`src/rtl/uart_tx_cfg.sv`:
```
// Runtime-configurable UART transmitter: FIFO-buffered bytes are framed with
// 5-8 data bits, optional even/odd parity and 1 or 2 stop bits at a programmable baud.
module uart_tx_cfg #(
    parameter int FIFO_DEPTH = 16,
    parameter int DIV_WIDTH  = 16,
    parameter int LVL_WIDTH  = $clog2(FIFO_DEPTH) + 1
) (
    input  logic                 clock_i,
    input  logic                 reset_n_i,
    input  logic [7:0]           data_i,
    input  logic                 data_write_i,
    input  logic [1:0]           data_bits_i,
    input  logic [1:0]           parity_mode_i,
    input  logic                 stop_bits_i,
    input  logic [DIV_WIDTH-1:0] baud_div_i,
    input  logic [LVL_WIDTH-1:0] full_tresh_i,
    output logic                 data_buffer_full_o,
    output logic [LVL_WIDTH-1:0] fifo_level_o,
    output logic                 overflow_o,
    output logic                 tx_busy_o,
    output logic                 uart_tx_o
);
    localparam int AW = $clog2(FIFO_DEPTH);
    localparam logic [LVL_WIDTH-1:0] DEPTH_LVL = LVL_WIDTH'(FIFO_DEPTH);

    typedef enum logic [2:0] {IDLE, START, DATA, PARITY, STOP} state_t;

    logic [7:0]           mem_q [FIFO_DEPTH];
    logic [AW-1:0]        wr_ptr_q, wr_ptr_d, rd_ptr_q, rd_ptr_d;
    logic [LVL_WIDTH-1:0] level_q, level_d;
    logic                 overflow_q, overflow_d;
    logic                 wr_accept, pop, fifo_empty;
    logic [7:0]           head, mask;

    state_t               state_q, state_d;
    logic [DIV_WIDTH-1:0] cnt_q, cnt_d, div_q, div_d;
    logic [7:0]           shreg_q, shreg_d;
    logic [2:0]           bit_idx_q, bit_idx_d, nbits_q, nbits_d;
    logic                 par_en_q, par_en_d, par_bit_q, par_bit_d;
    logic                 stop2_q, stop2_d, stop_idx_q, stop_idx_d;
    logic                 tx_q, tx_d;
    logic                 boundary;

    // Acceptance looks at the level before this cycle's pop, so a write at full is dropped.
    assign wr_accept  = data_write_i && (level_q < DEPTH_LVL);
    assign fifo_empty = (level_q == '0);
    assign head       = mem_q[rd_ptr_q];
    assign boundary   = (cnt_q == '0);

    always_comb begin
        case (data_bits_i)
            2'b00:   mask = 8'h1F;
            2'b01:   mask = 8'h3F;
            2'b10:   mask = 8'h7F;
            default: mask = 8'hFF;
        endcase
    end

    always_ff @(posedge clock_i) begin
        if (wr_accept) mem_q[wr_ptr_q] <= data_i;
    end

    always_comb begin
        wr_ptr_d   = wr_accept ? wr_ptr_q + AW'(1) : wr_ptr_q;
        rd_ptr_d   = pop ? rd_ptr_q + AW'(1) : rd_ptr_q;
        overflow_d = data_write_i && !wr_accept;
        level_d    = level_q;
        if (wr_accept && !pop)      level_d = level_q + LVL_WIDTH'(1);
        else if (!wr_accept && pop) level_d = level_q - LVL_WIDTH'(1);
    end

    always_comb begin
        state_d    = state_q;
        cnt_d      = boundary ? cnt_q : cnt_q - DIV_WIDTH'(1);
        div_d      = div_q;
        shreg_d    = shreg_q;
        bit_idx_d  = bit_idx_q;
        nbits_d    = nbits_q;
        par_en_d   = par_en_q;
        par_bit_d  = par_bit_q;
        stop2_d    = stop2_q;
        stop_idx_d = stop_idx_q;
        tx_d       = tx_q;
        pop        = 1'b0;

        // A new frame starts from IDLE or straight out of the last stop bit.
        if (!fifo_empty && ((state_q == IDLE) ||
            (state_q == STOP && boundary && !(stop2_q && !stop_idx_q)))) begin
            pop       = 1'b1;
            shreg_d   = head & mask;
            nbits_d   = {1'b1, data_bits_i};
            par_en_d  = (parity_mode_i == 2'b01) || (parity_mode_i == 2'b10);
            par_bit_d = (^(head & mask)) ^ (parity_mode_i == 2'b10);
            stop2_d   = stop_bits_i;
            div_d     = baud_div_i;
            cnt_d     = baud_div_i;
            tx_d      = 1'b0;
            state_d   = START;
        end else if (boundary) begin
            cnt_d = div_q;
            case (state_q)
                START: begin
                    tx_d      = shreg_q[0];
                    shreg_d   = shreg_q >> 1;
                    bit_idx_d = '0;
                    state_d   = DATA;
                end
                DATA: begin
                    if (bit_idx_q == nbits_q) begin
                        tx_d       = par_en_q ? par_bit_q : 1'b1;
                        stop_idx_d = 1'b0;
                        state_d    = par_en_q ? PARITY : STOP;
                    end else begin
                        tx_d      = shreg_q[0];
                        shreg_d   = shreg_q >> 1;
                        bit_idx_d = bit_idx_q + 3'd1;
                    end
                end
                PARITY: begin
                    tx_d       = 1'b1;
                    stop_idx_d = 1'b0;
                    state_d    = STOP;
                end
                STOP: begin
                    if (stop2_q && !stop_idx_q) begin
                        stop_idx_d = 1'b1;
                    end else begin
                        cnt_d   = '0;
                        state_d = IDLE;
                    end
                end
                default: begin
                    cnt_d   = '0;
                    tx_d    = 1'b1;
                    state_d = IDLE;
                end
            endcase
        end
    end

    always_ff @(posedge clock_i or negedge reset_n_i) begin
        if (!reset_n_i) begin
            wr_ptr_q   <= '0;
            rd_ptr_q   <= '0;
            level_q    <= '0;
            overflow_q <= 1'b0;
            state_q    <= IDLE;
            cnt_q      <= '0;
            div_q      <= '0;
            shreg_q    <= '0;
            bit_idx_q  <= '0;
            nbits_q    <= '0;
            par_en_q   <= 1'b0;
            par_bit_q  <= 1'b0;
            stop2_q    <= 1'b0;
            stop_idx_q <= 1'b0;
            tx_q       <= 1'b1;
        end else begin
            wr_ptr_q   <= wr_ptr_d;
            rd_ptr_q   <= rd_ptr_d;
            level_q    <= level_d;
            overflow_q <= overflow_d;
            state_q    <= state_d;
            cnt_q      <= cnt_d;
            div_q      <= div_d;
            shreg_q    <= shreg_d;
            bit_idx_q  <= bit_idx_d;
            nbits_q    <= nbits_d;
            par_en_q   <= par_en_d;
            par_bit_q  <= par_bit_d;
            stop2_q    <= stop2_d;
            stop_idx_q <= stop_idx_d;
            tx_q       <= tx_d;
        end
    end

    assign fifo_level_o       = level_q;
    assign data_buffer_full_o = (level_q >= full_tresh_i);
    assign overflow_o         = overflow_q;
    assign tx_busy_o          = (state_q != IDLE);
    assign uart_tx_o          = tx_q;
endmodule

```
`config.mk`:
```
export PLATFORM = asap7
export DESIGN_NAME = uart_tx_cfg
export DESIGN_NICKNAME = d
export VERILOG_FILES = /design/src/rtl/uart_tx_cfg.sv
export SDC_FILE = /design/constraint.sdc
export NUM_CORES = 1
export LEC_CHECK = 0
export BUFFER_PORTS_ARGS = -buffer_cell BUFx2_ASAP7_75t_R
export CAP_MARGIN = 15
export CORE_ASPECT_RATIO = 1.1
export CORE_MARGIN = 1
export CORE_UTILIZATION = 65
export CORNER = BC
export CTS_CLUSTER_SIZE = 25
export DETAILED_ROUTE_END_ITERATION = 8
export PLACE_DENSITY_LB_ADDON = 0.3
export SETUP_SLACK_MARGIN = 30.0
export SKIP_CTS_REPAIR_TIMING = 1
export SYNTH_ARGS = -nofsm -noshare
export SYNTH_HDL_FRONTEND = slang
export SYNTH_SLANG_ARGS = --single-unit
```
`constraint.sdc`:
```
# times in ps, capacitances in fF
create_clock -name clock_i -period 975 [get_ports clock_i]
set_input_delay 48.75 -clock clock_i [delete_from_list [all_inputs] [get_ports clock_i]]
set_output_delay 48.75 -clock clock_i [all_outputs]
set_load 10 [all_outputs]
```
Word level (Yosys, flattened, before mapping)
Memories as Yosys holds them, arrays and structs flattened.
Cells that the tools add are included.
{ "totals": {"reg_bits": 68, "ramBits": 128, "inputBits": 37, "out_inout_bits": 9, "elab_cells": 105, "memories": 1} }
{ "classes": {"add_sub_neg": 6, "order_cmp": 2, "n_eq_ne": 16, "mux": 30, "n_bitwise": 3, "n_reduce_logical": 32} }
{ "mem_list": {"columns": ["name", "words", "width", "rd", "rd_ports_with_merged_regs", "write_ports", "line", "text"], "rows": [
  ["mem_q", 16, 8, 1, 0, 1, "28", "logic [7:0] mem_q [FIFO_DEPTH];"]
]} }
{ "ops": {"columns": ["operator", "count"], "rows": [
  ["$mux W16", 3],
  ["$pmux W16 S2", 1],
  ["$mux W8", 3],
  ["$pmux W8 S3", 1],
  ["$mux W3", 6],
  ["$logic_not A16 Y1", 1],
  ["$pmux W8 S2", 1],
  ["$sub A16 B1 Y16 const B", 1],
  ["$pmux W3 S4", 1],
  ["$mux W5", 2],
  ["$mux W1", 9],
  ["$reduce_bool A3 Y1", 3],
  ["$add A4 B1 Y4 const B", 2],
  ["$and A8 B8 Y8", 1],
  ["$logic_and A1 B1 Y1", 8],
  ["$reduce_xor A8 Y1", 1],
  ["$eq A3 B2 Y1 const B", 2],
  ["$ne A3 B3 Y1 const B", 2],
  ["$pmux W1 S3", 2],
  ["$pmux W3 S2", 1],
  ["$reduce_and A3 Y1", 2],
  ["$reduce_bool A2 Y1", 3],
  ["$add A5 B1 Y5 const B", 1],
  ["$ge A5 B5 Y1", 1],
  ["other kinds (22)", 31]
]} }

Depth between registers and ports, before layout
Gate-level depths: netlist (run 1).
{ "logic_depth": {"ltp_word": 10, "mapped_depth": 13} }

Least setup slack after synthesis (run 1)
OpenSTA, ideal clock, no wires.
{ "synth_timing": {"path_kind": "register -> register", "startpoint": "register cnt_q[0]", "endpoint": "register level_q[3], in the netlist fifo_level_o[3]", "arrival_time_ps": 304.8, "t_required_ps": 959.5, "path_slack_ps": 654.7, "path_stages_with_launch": 13, "path_buffers": 1, "period_less_slack_ps": 320.3, "path_cell_list": "DFFASRHQNx1 -> AND4x2 -> AND4x1 -> AND3x1 -> BUFx6f -> OA21x2 -> OA21x2 -> NOR2x1 -> MAJx2 -> FAx1 -> AND3x1 -> AO21x1 -> XNOR2x1"} }
{ "synth_via": {"elab_chain_cells": 9} }
{ "synth_lines": {"columns": ["element", "line", "text"], "rows": [
  ["start, declared", "36", "logic [DIV_WIDTH-1:0] cnt_q, cnt_d, div_q, div_d;"],
  ["start signal, assigned", "164", "cnt_q <= cnt_d;"],
  ["$logic_not A16 Y1 *", "48", "assign boundary = (cnt_q == '0);"],
  ["$logic_and A1 B1 Y1 * (2 in a row)", "88", "(state_q == STOP && boundary && !(stop2_q && !stop_idx_q)))) begin"],
  ["$logic_or A1 B1 Y1 *", "87", "if (!fifo_empty && ((state_q == IDLE) ||"],
  ["$logic_and A1 B1 Y1 *", "87", null],
  ["$mux W1 *", "87", null],
  ["$logic_not A1 Y1", "68", "if (wr_accept && !pop) level_d = level_q + LVL_WIDTH'(1);"],
  ["$logic_and A1 B1 Y1", "68", null],
  ["$mux W5 / $reduce_bool A2 Y1 (equally long branches)", null, null],
  ["end signal, assigned", "161", "level_q <= level_d;"],
  ["end, declared", "30", "logic [LVL_WIDTH-1:0] level_q, level_d;"]
]} }
Mark *: on every way between the ends. The rest lies on a longest branch, timed or not.
A chain may end at the register's enable or synchronous reset.

Worst setup path after layout (run 1)
Same ends and word-level chain as after synthesis.

==> impl_metrics.yaml, run 1 <==
logic_synthesis:
  synth_top_cell_by_area: "DFFHQNx1"
  synth_top_flop_cell: "DFFHQNx1"
  synth_area_um2: 141
  synth_async_sr_flop_share: 0.347
  yosys.area_share.xor_xnor: 0.0335
  yosysTopAreaCellShare: 0.265
  synth.area.top_cells: "DFFHQNx1 27%, DFFASRHQNx1 18%, NAND2x1 9.7%, AO21x1 7.2%, OA21x2 6.5%"
  avgSynthCellArea_um2: 0.134
  synth-adder-area-share: 0.00612
  yosysWarningCount: 1
  yosysSeqAreaShare: 0.449
  synth_comb_area_leader: "compound AO/OA/AOI/OAI gates"
  synth-compound-area-share: 0.226
  synth_cell_types: 40
  postSynthCellCount: 1046
  synthSimpleGateAreaFrac: 0.212
  ys_ff_latch: 196
cts:
  cts_max_path_buffers: 2
  numCtsBuffers: 17
  root_buffer: "BUFx4"
  cts_max_level: 4
  cts_tree: "built"
  clk_latency_ps: 65
  clk_pin_slew_ps: 15
  cts_sinks: 196
min_path:
  hold_class: "in -> reg"
  holdPathStages: 2
setup_path:
  worstRegToRegCells: 11
  cp.arrival_ps: 477
  cp_data_required_time_ps: 1022
  crit_type: "reg -> reg"
  start_kind: "flip-flop"
  path_max_fanout: 50
  slowest_stage: "OA21x2"
  path_cells: "AND4x2 > AND4x1 > AND3x1 > OA21x2 > OA21x2 > NOR2x1 > MAJx2 > FAx1 > AND3x1 > AO21x1 > XNOR2x1"
  critPathCaptureType: "flip-flop"
  critPathMaxStageDelay_ps: 66
timing:
  maxSlewViolCount: 0
  fmax_ghz: 2.33
  skew_ps: 5.29
  grt_setup_unrepaired: "false"
  fin_setup_tns_ps: 0
  hold_viol: 0
  min_period_ps: 430
  tightest_slew_ps: 239
  finalSetupViolCount: 0
  fin_crit_sh: 0.441
  fin_ws_ps: 545
  slew_headroom: 0.252
die:
  die_h_um: 17.4
  initial_core_util: 0.665
  coreArea_um2: 211
  dieWidth_um: 16.0
  pin_count: 46
  dieArea_um2: 279
  fp-row-count: 56
routing:
  drt-pass1-iter-count: 4
  wl_um: 2490
  wl_per_cell_um: 2.01
  drc_errors: 0
  drt_iter0_drc: 219
  vias: 9141
  drt-vias-per-instance: 7.40
  antenna_left: 0
placement:
  port_buffers: 45
  placed_cell_area_um2: 144
  dp_hpwl_um: 1730
  pre_cts_slack_ps: 557
  routabilityCongestion: 0.586
global_route:
  grtUsageTotal: 0.110
  grt_pass1_vias: 8211
  grt_remaining_overflow: 0
  grt_pass1_wl_um: 4030
  grt_start_max_net_pins: 69
layout:
  most-common-layout-cells: "156 x NAND2x1, 128 x DFFHQNx1, 115 x AO21x1, 100 x INVx1, 89 x OA21x2"
  utilization: 0.713
  final_common_cell: "NAND2x1"
  fin_area_um2: 151
  syn_to_final_growth_pct: 7.21
  drive_above_1_share: 0.288
  nets: 1149
  antenna_cells: 0
pwr:
  power_density_mw_per_mm2: 11100
  vdd_drop_max_uv: 3060
  leakage_nw: 85.8
run_status:
  status: "finished, final reports clean"
job:
  drv_cap: 0
logic make-up (layout without fill, tap and decap cells):
kind of cell / Yosys count / in the layout
adder cells (fa/ha/maj): 6 / 6
buffers and inverters: 175 / 186
AND/OR/NAND/NOR: 335 / 335
XOR/XNOR: 29 / 29
AO/OA/AOI/OAI: 304 / 304
flip-flops: 196 / 196
other: 1 / 68
metrics by stage:
step                power (mW)  hold WS, ps  std cells
detailed placement        1.43         38.2       1198
global placement          1.42         38.3       1198
floorplan                 1.38         23.0       1113
CTS                       1.67        -3.68       1230
global route              1.72        0.118       1236
finish                    1.68         2.78       1236
where the power goes:
group	switching (mW)	internal, mW
registers	0.119	0.536
logic	0.352	0.424
clock network	0.126	0.119
routing by layer:
metal | global-route usage | wire length (µm)
M6 | 0 | 0
M3 | 0.238 | 1310
M7 | 0 | 0
M2 | 0.254 | 916
M5 | 0.0222 | 45
M4 | 0.0208 | 220
worst max-delay path: cells and delay by family, from the launching register on:
| kind | cells | cell delay, ps |
|---|---|---|
| xor gates and xnor gates | 1 | 16 |
| and+or+nand+nor | 5 | 169 |
| adders and majority gates | 2 | 49 |
| AOI/OAI and AO/OA | 3 | 107 |
| DFF | 1 | 53 |
flip-flops by register name, indices dropped and copies added, names as in the netlist, 3 cells and up:
| register | count |
|---|---|
| wr_ptr_q | 4 |
| nbits_q | 3 |
| state_q | 3 |
| shreg_q | 8 |
| fifo_level_o | 5 |
| bit_idx_q | 3 |
| mem_q | 128 |
| div_q | 16 |
| rd_ptr_q | 4 |
| cnt_q | 16 |
worst paths after layout:
path	start	slack, ps	to
max	cnt_q[0]	545	fifo_level_o[3]
min reg2reg	stop_idx_q	38	stop_idx_q
min in group asynchronous	reset_n_i	20	bit_idx_q[2]
max in group asynchronous	reset_n_i	885	uart_tx_o
min	data_bits_i[0]	3	nbits_q[0]
max reg2reg	cnt_q[0]	545	fifo_level_o[3]
cells in the mapped netlist (7+ instances only):
cell type and number:
OAI21x1 8, XNOR2x2 22, DFFHQNx1 128, NOR2x1 65, AOI21x1 7, AO21x1 115
OR2x2 7, NAND2x1 156, OA33x2 8, AND2x2 34, OA21x2 89, AO221x2 10
OA211x2 48, BUFx2 62, AND3x1 33, DFFASRHQNx1 68, OR3x1 12, AND4x1 18
INVx1 100
area by class of cell:
class | instances | area, µm²
clock buffer | 19 | 3.78
fill | 1043 | 60.7
inverter | 101 | 4.43
timing repair buffer | 53 | 3.89
multi-input combinational | 674 | 67.2
tie | 68 | 2.97
tap | 112 | 3.27
clock inverter | 13 | 2.20
sequential | 196 | 63.1
Power figures use the tool's default switching activity.
==> run 2, diff against run 1 <==
--- a/config.mk
+++ b/config.mk
@@ -5,11 +5,12 @@
 export SDC_FILE = /design/constraint.sdc
 export NUM_CORES = 1
 export LEC_CHECK = 0
+export ABC_AREA = 1
 export BUFFER_PORTS_ARGS = -buffer_cell BUFx2_ASAP7_75t_R
 export CAP_MARGIN = 15
 export CORE_ASPECT_RATIO = 1.1
 export CORE_MARGIN = 1
-export CORE_UTILIZATION = 65
+export CORE_UTILIZATION = 62
 export CORNER = BC
 export CTS_CLUSTER_SIZE = 25
 export DETAILED_ROUTE_END_ITERATION = 8
==> constraint.sdc (replaced) <==
# times in ps, capacitances in fF
create_clock -name clock_i -period 440 [get_ports clock_i]
set_input_delay 22 -clock clock_i [delete_from_list [all_inputs] [get_ports clock_i]]
set_output_delay 22 -clock clock_i [all_outputs]
set_load 10 [all_outputs]
==> impl_metrics.yaml, run 2 <==
setup_path:
  path_cells: "AND2x4 > AND3x4 > NAND2x2 > NOR2x1 > AOI21x1 > NOR2x2 > OR3x1 > AOI21x1 > FAx1 > INVx1 > NAND2x1 > OA21x2 > XOR2x2"
  cp_data_required_time_ps: 490
  cp.arrival_ps: 379
  start_kind: "flip-flop"
  r2r_slack_ps: 111
  cp_top_family: "simple AND/OR/NAND/NOR gates"
  crit_top_cell: "AOI21x1"
  critPathMaxStageDelay_ps: 50
  path_max_fanout: 16
  cp.buffers_inverters: 1
  crit_type: "reg -> reg"
  critPathCaptureType: "flip-flop"
  slowest_stage: "DFFASRHQNx1"
routing:
  drt-vias-per-instance: 6.97
  wl_um: 2670
  wl_per_cell_um: 1.89
  drt-pass1-iter-count: 4
  drc_errors: 0
  vias: 9846
  antenna_left: 0
  drt_iter0_drc: 178
cts:
  cts_max_level: 4
  cts_sinks: 196
  clk_pin_slew_ps: 16
  root_buffer: "BUFx4"
  clk_latency_ps: 66
  cts_tree: "built"
  numCtsBuffers: 17
  cts_max_path_buffers: 2
placement:
  port_buffers: 45
  pre_cts_slack_ps: 116
  placed_cells: 1310
  placed_cell_area_um2: 155
  routabilityCongestion: 0.562
  dp_hpwl_um: 1720
layout:
  largest_reg_flops: 128
  most-common-layout-cells: "167 x NAND2x1, 161 x NOR2x1, 128 x DFFHQNx1, 117 x BUFx2, 97 x OA21x2"
  fin_area_um2: 168
  drive_above_1_share: 0.263
  final_cell_count_no_fill: 1413
  largest-register: "mem_q"
  fillers: 1192
  antenna_cells: 0
  reg_top3: "mem_q: 128 flops, cnt_q: 16 flops, div_q: 16 flops"
  final_common_cell: "NAND2x1"
  multi_input_area_um2: 77.1
  nets: 1318
  utilization: 0.696
  register_area_um2: 63.1
  syn_to_final_growth_pct: 10.8
pwr:
  total_power_mw: 4.14
  power_density_mw_per_mm2: 24700
  vdd_drop_max_uv: 11100
  leakage_nw: 94.5
timing:
  finalSetupViolCount: 0
  grt_setup_unrepaired: "false"
  maxSlewViolCount: 0
  fin_crit_sh: 0.748
  fmax_ghz: 3.04
  hold_slack_ps: 1.13
  skew_ps: 6.90
  min_period_ps: 329
  slew_headroom: 0.595
  fin_setup_tns_ps: 0
  hold_viol: 0
  tightest_slew_ps: 129
  fin_ws_ps: 111
die:
  pin_count: 46
  die_h_um: 18.4
  fp-row-count: 60
  coreArea_um2: 241
  dieArea_um2: 310
  initial_core_util: 0.628
  dieWidth_um: 16.9
logic_synthesis:
  synth_comb_area_leader: "simple AND/OR/NAND/NOR gates"
  synth-compound-area-share: 0.237
  yosysSeqAreaShare: 0.417
  synth-adder-area-share: 0.00222
  synth_cell_types: 43
  avgSynthCellArea_um2: 0.134
  synth_commonest_cells: "167 x NAND2x1, 161 x NOR2x1, 128 x DFFHQNx1"
  yosysWarningCount: 1
  synth_async_sr_flop_share: 0.347
  synth_top_flop_cell: "DFFHQNx1"
  yosysTopAreaCellShare: 0.247
  synth_top_cell_by_area: "DFFHQNx1"
  yosys.area_share.xor_xnor: 0.0308
  ys_ff_latch: 196
  synthSimpleGateAreaFrac: 0.239
  postSynthCellCount: 1129
  synth_area_um2: 151
  synth_most_common_cell: "NAND2x1"
  synth.area.top_cells: "DFFHQNx1 25%, DFFASRHQNx1 17%, NAND2x1 9.7%, NOR2x1 9.3%, OA21x2 6.5%"
job:
  drv_cap: 0
min_path:
  hold_class: "in -> async"
global_route:
  grt_pass1_wl_um: 4170
  grt_pass1_vias: 8671
  grt_remaining_overflow: 0
  grt_start_max_net_pins: 64
  grtUsageTotal: 0.103
run_status:
  status: "finished, final reports clean"
[run 2: final cells by class]
type	count	share of cell area
Tie cell	68	0.0178
Sequential cell	196	0.377
Timing Repair Buffer	124	0.0553
Inverter	103	0.0282
Clock buffer	21	0.0284
Tap cell	120	0.0209
Multi-Input combinational cell	770	0.460
Clock inverter	11	0.0127
[run 2: report_power, final]
part	leakage [nW]	switching, mW	internal, mW
sequential	25.8	0.221	1.16
clock	5.46	0.271	0.326
combinational	63.3	1.20	0.964
total	94.5	1.69	2.45
[run 2: cells by family after synthesis]
family,Yosys count
DFF,196
xor gates and xnor gates,29
AOI/OAI and AO/OA,336
and+or+nand+nor,403
other,1
adders and majority gates,2
buffers and inverters,162
[run 2: path summary, 6_finish.rpt]
path / end / cells past startpoint / start
setup / recovery: fifo_level_o[3] / 13 / cnt_q[0]
min in group clock_i: mem_q[4][5] / 4 / data_i[5]
max in group asynchronous: uart_tx_o / 4 / reset_n_i
hold reg to reg: shreg_q[7] / 1 / shreg_q[7]
setup reg to reg: fifo_level_o[3] / 13 / cnt_q[0]
hold / removal: fifo_level_o[3] / 4 / reset_n_i
[run 2: worst reg2reg max path: cells and delay by family (launching register included)]
| kind | cells | stage delay, ps |
|---|---|---|
| and+or+nand+nor | 7 | 156 |
| AOI/OAI and AO/OA | 3 | 56 |
| DFF | 1 | 50 |
| xor gates and xnor gates | 1 | 23 |
| adders and majority gates | 1 | 19 |
| buffers and inverters | 1 | 14 |
[run 2: routing by layer]
metal | vias to the layer above | global-route usage | wire length, µm
M6 | 0 | 0 | 0
M5 | 0 | 0.0209 | 48
M3 | 490 | 0.225 | 1430
M7 | - | 0 | 0
M2 | 5421 | 0.231 | 976
M4 | 46 | 0.0212 | 213
M1 | 3889 | - | -
==> run 3, diff against run 2 <==
==> constraint.sdc (replaced) <==
# times in ps, capacitances in fF
create_clock -name clock_i -period 305 [get_ports clock_i]
set_input_delay 15.25 -clock clock_i [delete_from_list [all_inputs] [get_ports clock_i]]
set_output_delay 15.25 -clock clock_i [all_outputs]
set_load 10 [all_outputs]
==> impl_metrics.yaml, run 3 (synthesis results as in run 2) <==
layout:
  register_area_um2: 63.1
  largest-register: "mem_q"
  utilization: 0.714
  drive_above_1_share: 0.294
  final_common_cell: "NAND2x1"
  antenna_cells: 0
  most-common-layout-cells: "167 x NAND2x1, 158 x NOR2x1, 147 x BUFx2, 128 x DFFHQNx1, 97 x OA21x2"
  nets: 1370
  multi_input_area_um2: 77.3
  reg_top3: "mem_q: 128 flops, cnt_q: 16 flops, div_q: 16 flops"
  largest_reg_flops: 128
  final_cell_count_no_fill: 1465
  syn_to_final_growth_pct: 13.7
  fillers: 1164
timing:
  fmax_ghz: 3.47
  grt_setup_unrepaired: "true"
  finalSetupViolCount: 0
  skew_ps: 6.34
  tightest_slew_ps: 130
  min_period_ps: 288
  fin_crit_sh: 0.946
  fin_setup_tns_ps: 0
  maxSlewViolCount: 0
  hold_viol: 0
  slew_headroom: 0.595
  hold_slack_ps: 1.50
die:
  pin_count: 46
  dieWidth_um: 16.9
  die_h_um: 18.4
  coreArea_um2: 241
  initial_core_util: 0.628
  fp-row-count: 60
  dieArea_um2: 310
min_path:
  holdPathStages: 5
  worstHoldEndpoint: "shreg_q[6]"
  hold_start: "data_bits_i[1]"
  hold_class: "in -> reg"
cts:
  cts_sinks: 196
  clk_pin_slew_ps: 14
  cts_max_level: 4
  cts_max_path_buffers: 2
  clk_latency_ps: 66
  root_buffer: "BUFx4"
  numCtsBuffers: 17
  cts_tree: "built"
setup_path:
  critPathCaptureType: "flip-flop"
  path_max_fanout: 32
  rr_endpoint: "par_bit_q"
  cp_data_required_time_ps: 353
  r2r_slack_ps: 17
  cp.arrival_ps: 336
  crit_type: "reg -> reg"
  worstRegToRegCells: 13
  rr_startpoint: "rd_ptr_q[0]"
  start_kind: "flip-flop"
global_route:
  grtUsageTotal: 0.106
  grt_remaining_overflow: 0
  grt_pass1_vias: 9006
  grt_start_max_net_pins: 53
  grt_pass1_wl_um: 4340
pwr:
  leakage_nw: 98.1
  total_power_mw: 6.08
  vdd_drop_max_uv: 13000
  power_density_mw_per_mm2: 35400
placement:
  port_buffers: 45
  placed_cells: 1323
  dp_hpwl_um: 1810
  routabilityCongestion: 0.558
job:
  drv_cap: 0
routing:
  vias: 10200
  antenna_left: 0
  drt_iter0_drc: 165
  wl_per_cell_um: 1.92
  drt-vias-per-instance: 6.99
  wl_um: 2810
  drt-pass1-iter-count: 4
  drc_errors: 0
run_status:
  status: "finished, final reports clean"
run 3: cell types whose count changed in the layout (fill, tap and decap cells not counted), sizes merged:
| cell | change |
|---|---|
| CKINVDC | -1 |
| BUF | +52 |
| INV | +1 |
run 3: how the worst max path moves through the flow:
stage	start	end	depth (start not counted)
after floorplan	cnt_q[0]	fifo_level_o[3]	13
after global placement	rd_ptr_q[0]	par_bit_q	11
after detailed placement	rd_ptr_q[0]	par_bit_q	11
after CTS	rd_ptr_q[0]	par_bit_q	11
after global routing	rd_ptr_q[0]	par_bit_q	13
final	rd_ptr_q[0]	par_bit_q	13
run 3: report_power, final:
part           internal [mW]  switching [mW]  leakage [nW]
Clock                  0.439           0.396          5.18
Sequential              1.67           0.300          25.8
Combinational           1.48            1.80          67.2
Total                   3.59            2.49          98.1
run 3: metrics by stage:
stage,setup slack (ps),instance area [µm²]
floorplan,31.9,154
global placement,23.4,157
detailed placement,17.3,157
CTS,14.7,163
global route,20.0,172
finish,16.5,172
run 3: routing by layer:
metal  up-vias  global-route usage  wire (µm)
M6           0                   0          0
M1        3993                   -          -
M5           0              0.0216         44
M7           -                   0          0
M3         573               0.226       1480
M4          45              0.0185        244
M2        5624               0.249       1030
run 3: layout make-up:
cell class                      count  area share
Clock inverter                     11      0.0114
Inverter                          103      0.0275
Timing Repair Buffer              176      0.0809
Clock buffer                       21      0.0258
Multi-Input combinational cell    770       0.450
Tap cell                          120      0.0204
Tie cell                           68      0.0173
Sequential cell                   196       0.367
run 3: critical path, stage by stage (launching register included):
cell and delay, ps:
DFFASRHQNx1 43, BUFx6f 17, BUFx6f 21, NOR2x1 23
OAI21x1 15, AOI21x1 11, OAI21x1 14, NAND2x1 15
XOR2x2 28, NAND2x1 15, AOI21x1 13, NOR3x1 10
OAI21x1 9, NAND2x1 9
